**src/rtl/mem_latency_responder.sv**
```systemverilog
// Fixed-latency word memory responder for a CPU data port: accepts one read or write,
// stalls the requester for LATENCY cycles, then pulses ready with the access complete.
module mem_latency_responder #(
    parameter int unsigned LATENCY = 2,
    parameter int unsigned DEPTH   = 256
) (
    input  logic        clk,
    input  logic        reset_n,
    input  logic        readM,
    input  logic        writeM,
    input  logic [15:0] address,
    input  logic [15:0] wdata,
    output logic [15:0] rdata,
    output logic        busy,
    output logic        ready,
    output logic        protocol_err
);

    localparam int unsigned AW       = (DEPTH > 1) ? $clog2(DEPTH) : 1;
    localparam bit          SkipWait = (LATENCY == 1);
    localparam logic [3:0]  CntLoad  = (LATENCY > 1) ? 4'(LATENCY - 2) : 4'd0;

    if (LATENCY < 1 || LATENCY > 15) begin : gen_bad_latency
        $error("mem_latency_responder: LATENCY must be within 1..15");
    end
    if ((DEPTH & (DEPTH - 1)) != 0 || DEPTH < 2 || DEPTH > 65536) begin : gen_bad_depth
        $error("mem_latency_responder: DEPTH must be a power of two in 2..65536");
    end

    typedef enum logic [1:0] {
        StIdle,
        StWait,
        StDone
    } state_e;

    state_e          state_q, state_d;
    logic [3:0]      cnt_q, cnt_d;
    logic [AW-1:0]   idx_q, idx_d;
    logic [15:0]     wdata_q, wdata_d;
    logic            op_wr_q, op_wr_d;
    logic [15:0]     rdata_q, rdata_d;
    logic            perr_q, perr_d;

    logic [15:0]     mem_q [DEPTH];

    logic            req;
    logic            access;
    logic [AW-1:0]   acc_idx;
    logic [15:0]     acc_wdata;
    logic            acc_wr;

    assign req = readM | writeM;

    // Upper address bits alias onto the same storage and are intentionally dropped.
    if (AW < 16) begin : gen_alias
        logic unused_addr_bits;
        assign unused_addr_bits = ^address[15:AW];
    end

    always_comb begin
        state_d   = state_q;
        cnt_d     = cnt_q;
        idx_d     = idx_q;
        wdata_d   = wdata_q;
        op_wr_d   = op_wr_q;
        perr_d    = perr_q;
        busy      = 1'b0;
        access    = 1'b0;
        acc_idx   = idx_q;
        acc_wdata = wdata_q;
        acc_wr    = op_wr_q;

        case (state_q)
            StIdle: begin
                if (req) begin
                    busy    = 1'b1;
                    idx_d   = address[AW-1:0];
                    wdata_d = wdata;
                    op_wr_d = writeM;
                    perr_d  = perr_q | (readM & writeM);
                    if (SkipWait) begin
                        // Single-cycle latency completes on this edge from the live inputs.
                        state_d   = StDone;
                        access    = 1'b1;
                        acc_idx   = address[AW-1:0];
                        acc_wdata = wdata;
                        acc_wr    = writeM;
                    end else begin
                        state_d = StWait;
                        cnt_d   = CntLoad;
                    end
                end
            end
            StWait: begin
                busy = 1'b1;
                if (cnt_q == 4'd0) begin
                    state_d = StDone;
                    access  = 1'b1;
                end else begin
                    cnt_d = cnt_q - 4'd1;
                end
            end
            StDone: begin
                state_d = StIdle;
            end
            default: begin
                state_d = StIdle;
            end
        endcase

        rdata_d = (access && !acc_wr) ? mem_q[acc_idx] : rdata_q;
    end

    always_ff @(posedge clk or negedge reset_n) begin
        if (!reset_n) begin
            state_q <= StIdle;
            cnt_q   <= 4'd0;
            idx_q   <= '0;
            wdata_q <= 16'h0000;
            op_wr_q <= 1'b0;
            rdata_q <= 16'h0000;
            perr_q  <= 1'b0;
        end else begin
            state_q <= state_d;
            cnt_q   <= cnt_d;
            idx_q   <= idx_d;
            wdata_q <= wdata_d;
            op_wr_q <= op_wr_d;
            rdata_q <= rdata_d;
            perr_q  <= perr_d;
        end
    end

    // Storage survives reset; writes are blocked while reset is held.
    always_ff @(posedge clk) begin
        if (reset_n && access && acc_wr) begin
            mem_q[acc_idx] <= acc_wdata;
        end
    end

    assign rdata        = rdata_q;
    assign ready        = (state_q == StDone);
    assign protocol_err = perr_q;

endmodule

```
**config.mk**
```make
export PLATFORM = asap7
export DESIGN_NAME = mem_latency_responder
export DESIGN_NICKNAME = d
export VERILOG_FILES = /design/src/rtl/mem_latency_responder.sv
export SDC_FILE = /design/constraint.sdc
export NUM_CORES = 2
export LEC_CHECK = 0
export BUFFER_PORTS_ARGS = -buffer_cell BUFx2_ASAP7_75t_R
export CAP_MARGIN = 30
export CORE_MARGIN = 1
export CORE_UTILIZATION = 55
export CORNER = BC
export CTS_BUF_LIST = BUFx16f_ASAP7_75t_R
export DETAILED_ROUTE_END_ITERATION = 8
export GPL_ROUTABILITY_DRIVEN = 0
export GPL_TIMING_DRIVEN = 1
export PLACE_DENSITY = 0.77
export SLEW_MARGIN = 25
export SYNTH_ARGS = -nofsm -noshare
export SYNTH_HDL_FRONTEND = slang
export SYNTH_SLANG_ARGS = --single-unit
```
**constraint.sdc**
```tcl
# times in ps, capacitances in fF
create_clock -name clk -period 320 [get_ports clk]
set_input_delay 16 -clock clk [delete_from_list [all_inputs] [get_ports clk]]
set_output_delay 16 -clock clk [all_outputs]
set_load 1 [all_outputs]
```
==> qor.log <==
INFO  logic_synthesis synth_cell_type_count=32
INFO  worst_setup_path worst-endpoint-arrival=438ps
INFO  clock_tree     cts_inserted_buffers=210
INFO  worst_setup_path timing.reg2reg.setup_slack=-22ps
INFO  clock_tree     clockRootBuffer=BUFx16f_ASAP7_75t_R
INFO  drt            wl_per_cell=3.35um
INFO  drt            drt-pass1-iter-count=6
INFO  logic_synthesis synth_warnings=1
INFO  worst_setup_path worst_setup_path_start_kind=flip-flop
INFO  finish         layout-drive-gt1-share=0.236
INFO  worst_setup_path worst_path_largest_cell_delay=59ps
INFO  logic_synthesis synth_simple_gate_area_share=0.207
INFO  floorplanning  floorplan.io_pins=55
INFO  job            drv_cap=0
INFO  clock_tree     path_clk_slew=16ps
INFO  clock_tree     tritoncts_num_sinks=4144
INFO  worst_setup_path timing.critical_path.slowest_stage_cell=OA211x2_ASAP7_75t_R
INFO  logic_synthesis dominant_combinational_cell_family_by_area_after_synthesis=compound AO/OA/AOI/OAI gates
INFO  grt            wire_length_of_the_first_global_routing_pass=112mm
INFO  timing         worst_pin_slew=183ps
INFO  grt            grt_start_max_net_pins=107
INFO  timing         hold_ws=21.2ps
INFO  worst_setup_path crit_path_cell_trace=BUFx6f, BUFx3, BUFx6f, OA211x2, OR3x1, AND3x1, OR3x1, AND4x1, OR4x1, AO21x1
INFO  timing         rsz_0062_raised_after_global_routing=yes
INFO  finish         areaGrowthSynthToFinish=5.59%
INFO  finish         final.fill_count=25238
INFO  timing         timing.final.ws_setup=-21.8ps
INFO  logic_synthesis post_synth_fa_ha_maj_area_fraction=0
INFO  drt            detail_route.iter0.violations=6314
INFO  drt            antenna_left=0
INFO  floorplanning  row_count=269
INFO  finish         final_nets=22369
INFO  hold_path      class_of_the_most_critical_hold_timing_path=in2async
INFO  power          ir_drop=9.99mV
INFO  logic_synthesis synth.yosys.seq_area_share=0.415
INFO  drt            remaining_drc_errors=0
INFO  finish         final_common_cell=AND3x1_ASAP7_75t_R
INFO  clock_tree     worstSkewPairLatency=111ps
INFO  timing         period_share=1.07
INFO  timing         finalClockSkew=16.9ps
INFO  grt            grt_overflow_total=0
INFO  logic_synthesis synth.cell_area=2920um^2
INFO  logic_synthesis async_flop_share=0.0116
INFO  floorplanning  die_height=74.9um
INFO  placement      post-dp-hpwl=53.9mm
INFO  worst_setup_path critPathRequiredTime=417ps
INFO  worst_setup_path worstRegToRegCells=10
INFO  logic_synthesis syn_inst=22320
INFO  clock_tree     cts_htree_levels=4
INFO  finish         diode_count=0
INFO  timing         setup_violations=628
INFO  logic_synthesis synth_xor_xnor_area_share=0
INFO  drt            average_vias_per_placed_instance=9.26
INFO  timing         timing_hold_violations_final=0
INFO  grt            grt_use_total=0.159
INFO  worst_setup_path r2r_start=acc_idx[0]
INFO  logic_synthesis synth_compound_area_frac=0.275
INFO  floorplanning  fp.dieArea=5610um^2
INFO  drt            drt-total-wl=78.1mm
INFO  timing         fmax=2930MHz
INFO  timing         max-slew-margin-rel=0.429
INFO  timing         final_max_slew_viol_count=0
INFO  logic_synthesis post_synth.cell_area_avg=0.131um^2
INFO  placement      place_ws=-25.2ps
INFO  drt            detailroute.via_count=215827
INFO  timing         period_needed=342ps
INFO  floorplanning  die_w=74.9um
INFO  power          power.leakage=2260nW
INFO  finish         final_cell_mix=AND3x1_ASAP7_75t_R (4154), AOI21x1_ASAP7_75t_R (4099), DFFHQNx1_ASAP7_75t_R (4096)
INFO  worst_setup_path critPathCaptureType=flip-flop
INFO  floorplanning  initial_utilization=0.552
INFO  power          power.density_cell_area=22000nW/um^2
INFO  logic_synthesis postSynth.topFlopCell=DFFHQNx1_ASAP7_75t_R
INFO  worst_setup_path reg_to_reg_critical_path_endpoint=rdata[3]
INFO  run_status     status=finished with violations
INFO  clock_tree     largest_buffer_count_on_any_clock_path=4
INFO  worst_setup_path worst-setup-path-type=reg2reg
INFO  worst_setup_path cp_max_fo=57
INFO  grt            via_count_of_the_first_global_routing_pass=183520
INFO  placement      port_buffers=46
INFO  floorplanning  floorplan.core_area=5290um^2
INFO  clock_tree     tritoncts=built
INFO  logic_synthesis ffs_latches_synth=4144
INFO  run_status     failing_checks=setup timing
==> layer usage <==
metal  part of all wire  vias to the layer above  GRT usage  wire length, um
M1                    -                    77328          -                -
M2                 0.31                   118824      0.368            24300
M3                 0.49                    18370      0.326            38400
M4                 0.17                     1265     0.0518            13400
M5                0.026                       38     0.0269             2010
M6              0.00036                        2          0               28
M7                    0                        -          0                0
==> cell families (layout without fill, tap and decap cells) <==
| group | Yosys count | after routing |
|---|---|---|
| DFF | 4144 | 4144 |
| AOI/OAI and AO/OA | 6853 | 6853 |
| and+or+nand+nor | 6819 | 6820 |
| buffers and inverters | 4503 | 4643 |
| other | 1 | 48 |
==> Yosys cell counts, types with 48 or more instances <==
library cell / n / area [um^2]
AOI21x1_ASAP7_75t_R: 4099 / 478
OA33x2_ASAP7_75t_R: 412 / 60.1
OR2x2_ASAP7_75t_R: 69 / 6.04
AND4x1_ASAP7_75t_R: 82 / 8.37
OAI21x1_ASAP7_75t_R: 58 / 6.77
OA211x2_ASAP7_75t_R: 1984 / 231
INVx1_ASAP7_75t_R: 2011 / 88.0
OR3x1_ASAP7_75t_R: 75 / 6.56
OR4x1_ASAP7_75t_R: 87 / 8.88
BUFx4f_ASAP7_75t_R: 77 / 8.98
DFFASRHQNx1_ASAP7_75t_R: 48 / 18.2
BUFx2_ASAP7_75t_R: 1604 / 117
NAND2x1_ASAP7_75t_R: 2208 / 193
BUFx6f_ASAP7_75t_R: 228 / 33.2
BUFx3_ASAP7_75t_R: 558 / 48.8
NAND2x2_ASAP7_75t_R: 57 / 8.31
DFFHQNx1_ASAP7_75t_R: 4096 / 1190
AND3x1_ASAP7_75t_R: 4174 / 365
AO21x1_ASAP7_75t_R: 236 / 20.6
==> through the flow <==
| step | cell area (um^2) | util | cells | total power [W] | TNS (ps) |
|---|---|---|---|---|---|
| 2_1_floorplan | 2930 | - | 22367 | 0.0454 | 0 |
| 3_3_place_gp | 2950 | 0.557 | 22548 | 0.0521 | -305 |
| 3_5_place_dp | 2950 | 0.557 | 22548 | 0.0521 | -367 |
| 4_1_cts | 3060 | 0.578 | 23202 | 0.0662 | -40.4 |
| 5_1_grt | 3090 | 0.583 | 23317 | 0.0690 | -2503 |
| 6_report | 3090 | 0.583 | 23317 | 0.0680 | -3093 |
==> worst max path at each step <==
stage | endpoint | slack [ps] | start | cells past startpoint
2_1_floorplan | mem_q[58][10] | 49 | cnt_q[0] | 10
3_3_place_gp | rdata[4] | -25 | acc_idx[0] | 8
3_5_place_dp | rdata[7] | -25 | acc_idx[1] | 8
4_1_cts | rdata[4] | -7 | acc_idx[1] | 12
5_1_grt | rdata[4] | -19 | acc_idx[0] | 11
6_report | rdata[3] | -22 | acc_idx[0] | 10
==> registers in the layout (all words and copies together) (netlist names) <==
register	flops
acc_idx	8
protocol_err	1
mem_q	4096
cnt_q	4
acc_wr	1
rdata	16
acc_wdata	16
state_q	2
==> critical path, delay by kind of cell (launching register included) <==
family	cells	cell delay [ps]
buf+inv	3	58
simple gates	5	107
compound gates	2	79
flops	1	50
==> power by group <==
part	internal [W]	total [W]	leakage, nW	switching (W)
Clock	0.00670	0.0140	81.4	0.00732
Combinational	0.0134	0.0314	1660	0.0180
Sequential	0.0215	0.0225	513	0.00108
Total	0.0415	0.0680	2260	0.0264
==> layout make-up <==
| cell class | count | area, um^2 | area share |
|---|---|---|---|
| inverter | 2013 | 88.3 | 0.0286 |
| timing repair inverter | 1 | 0.102 | 0.0000331 |
| timing repair buffer | 2242 | 261 | 0.0846 |
| clock buffer | 226 | 72.5 | 0.0235 |
| clock inverter | 161 | 12.6 | 0.00409 |
| tap | 809 | 23.6 | 0.00764 |
| tie | 48 | 2.10 | 0.000680 |
| multi-input combinational | 13673 | 1410 | 0.458 |
| sequential | 4144 | 1210 | 0.393 |
==> timing repair <==
| item | CTS | global route |
|---|---|---|
| setup buffers | 22 | 70 |
| setup endpoints to repair | 35 | 1234 |
| resized for setup | 143 | 285 |
| hold endpoints to repair | 82 | 1 |
| cloned | 10 | 46 |
| hold buffers | 235 | 1 |
| pin swaps | 29 | 83 |
Note: power is estimated with default switching activity, not from simulation.
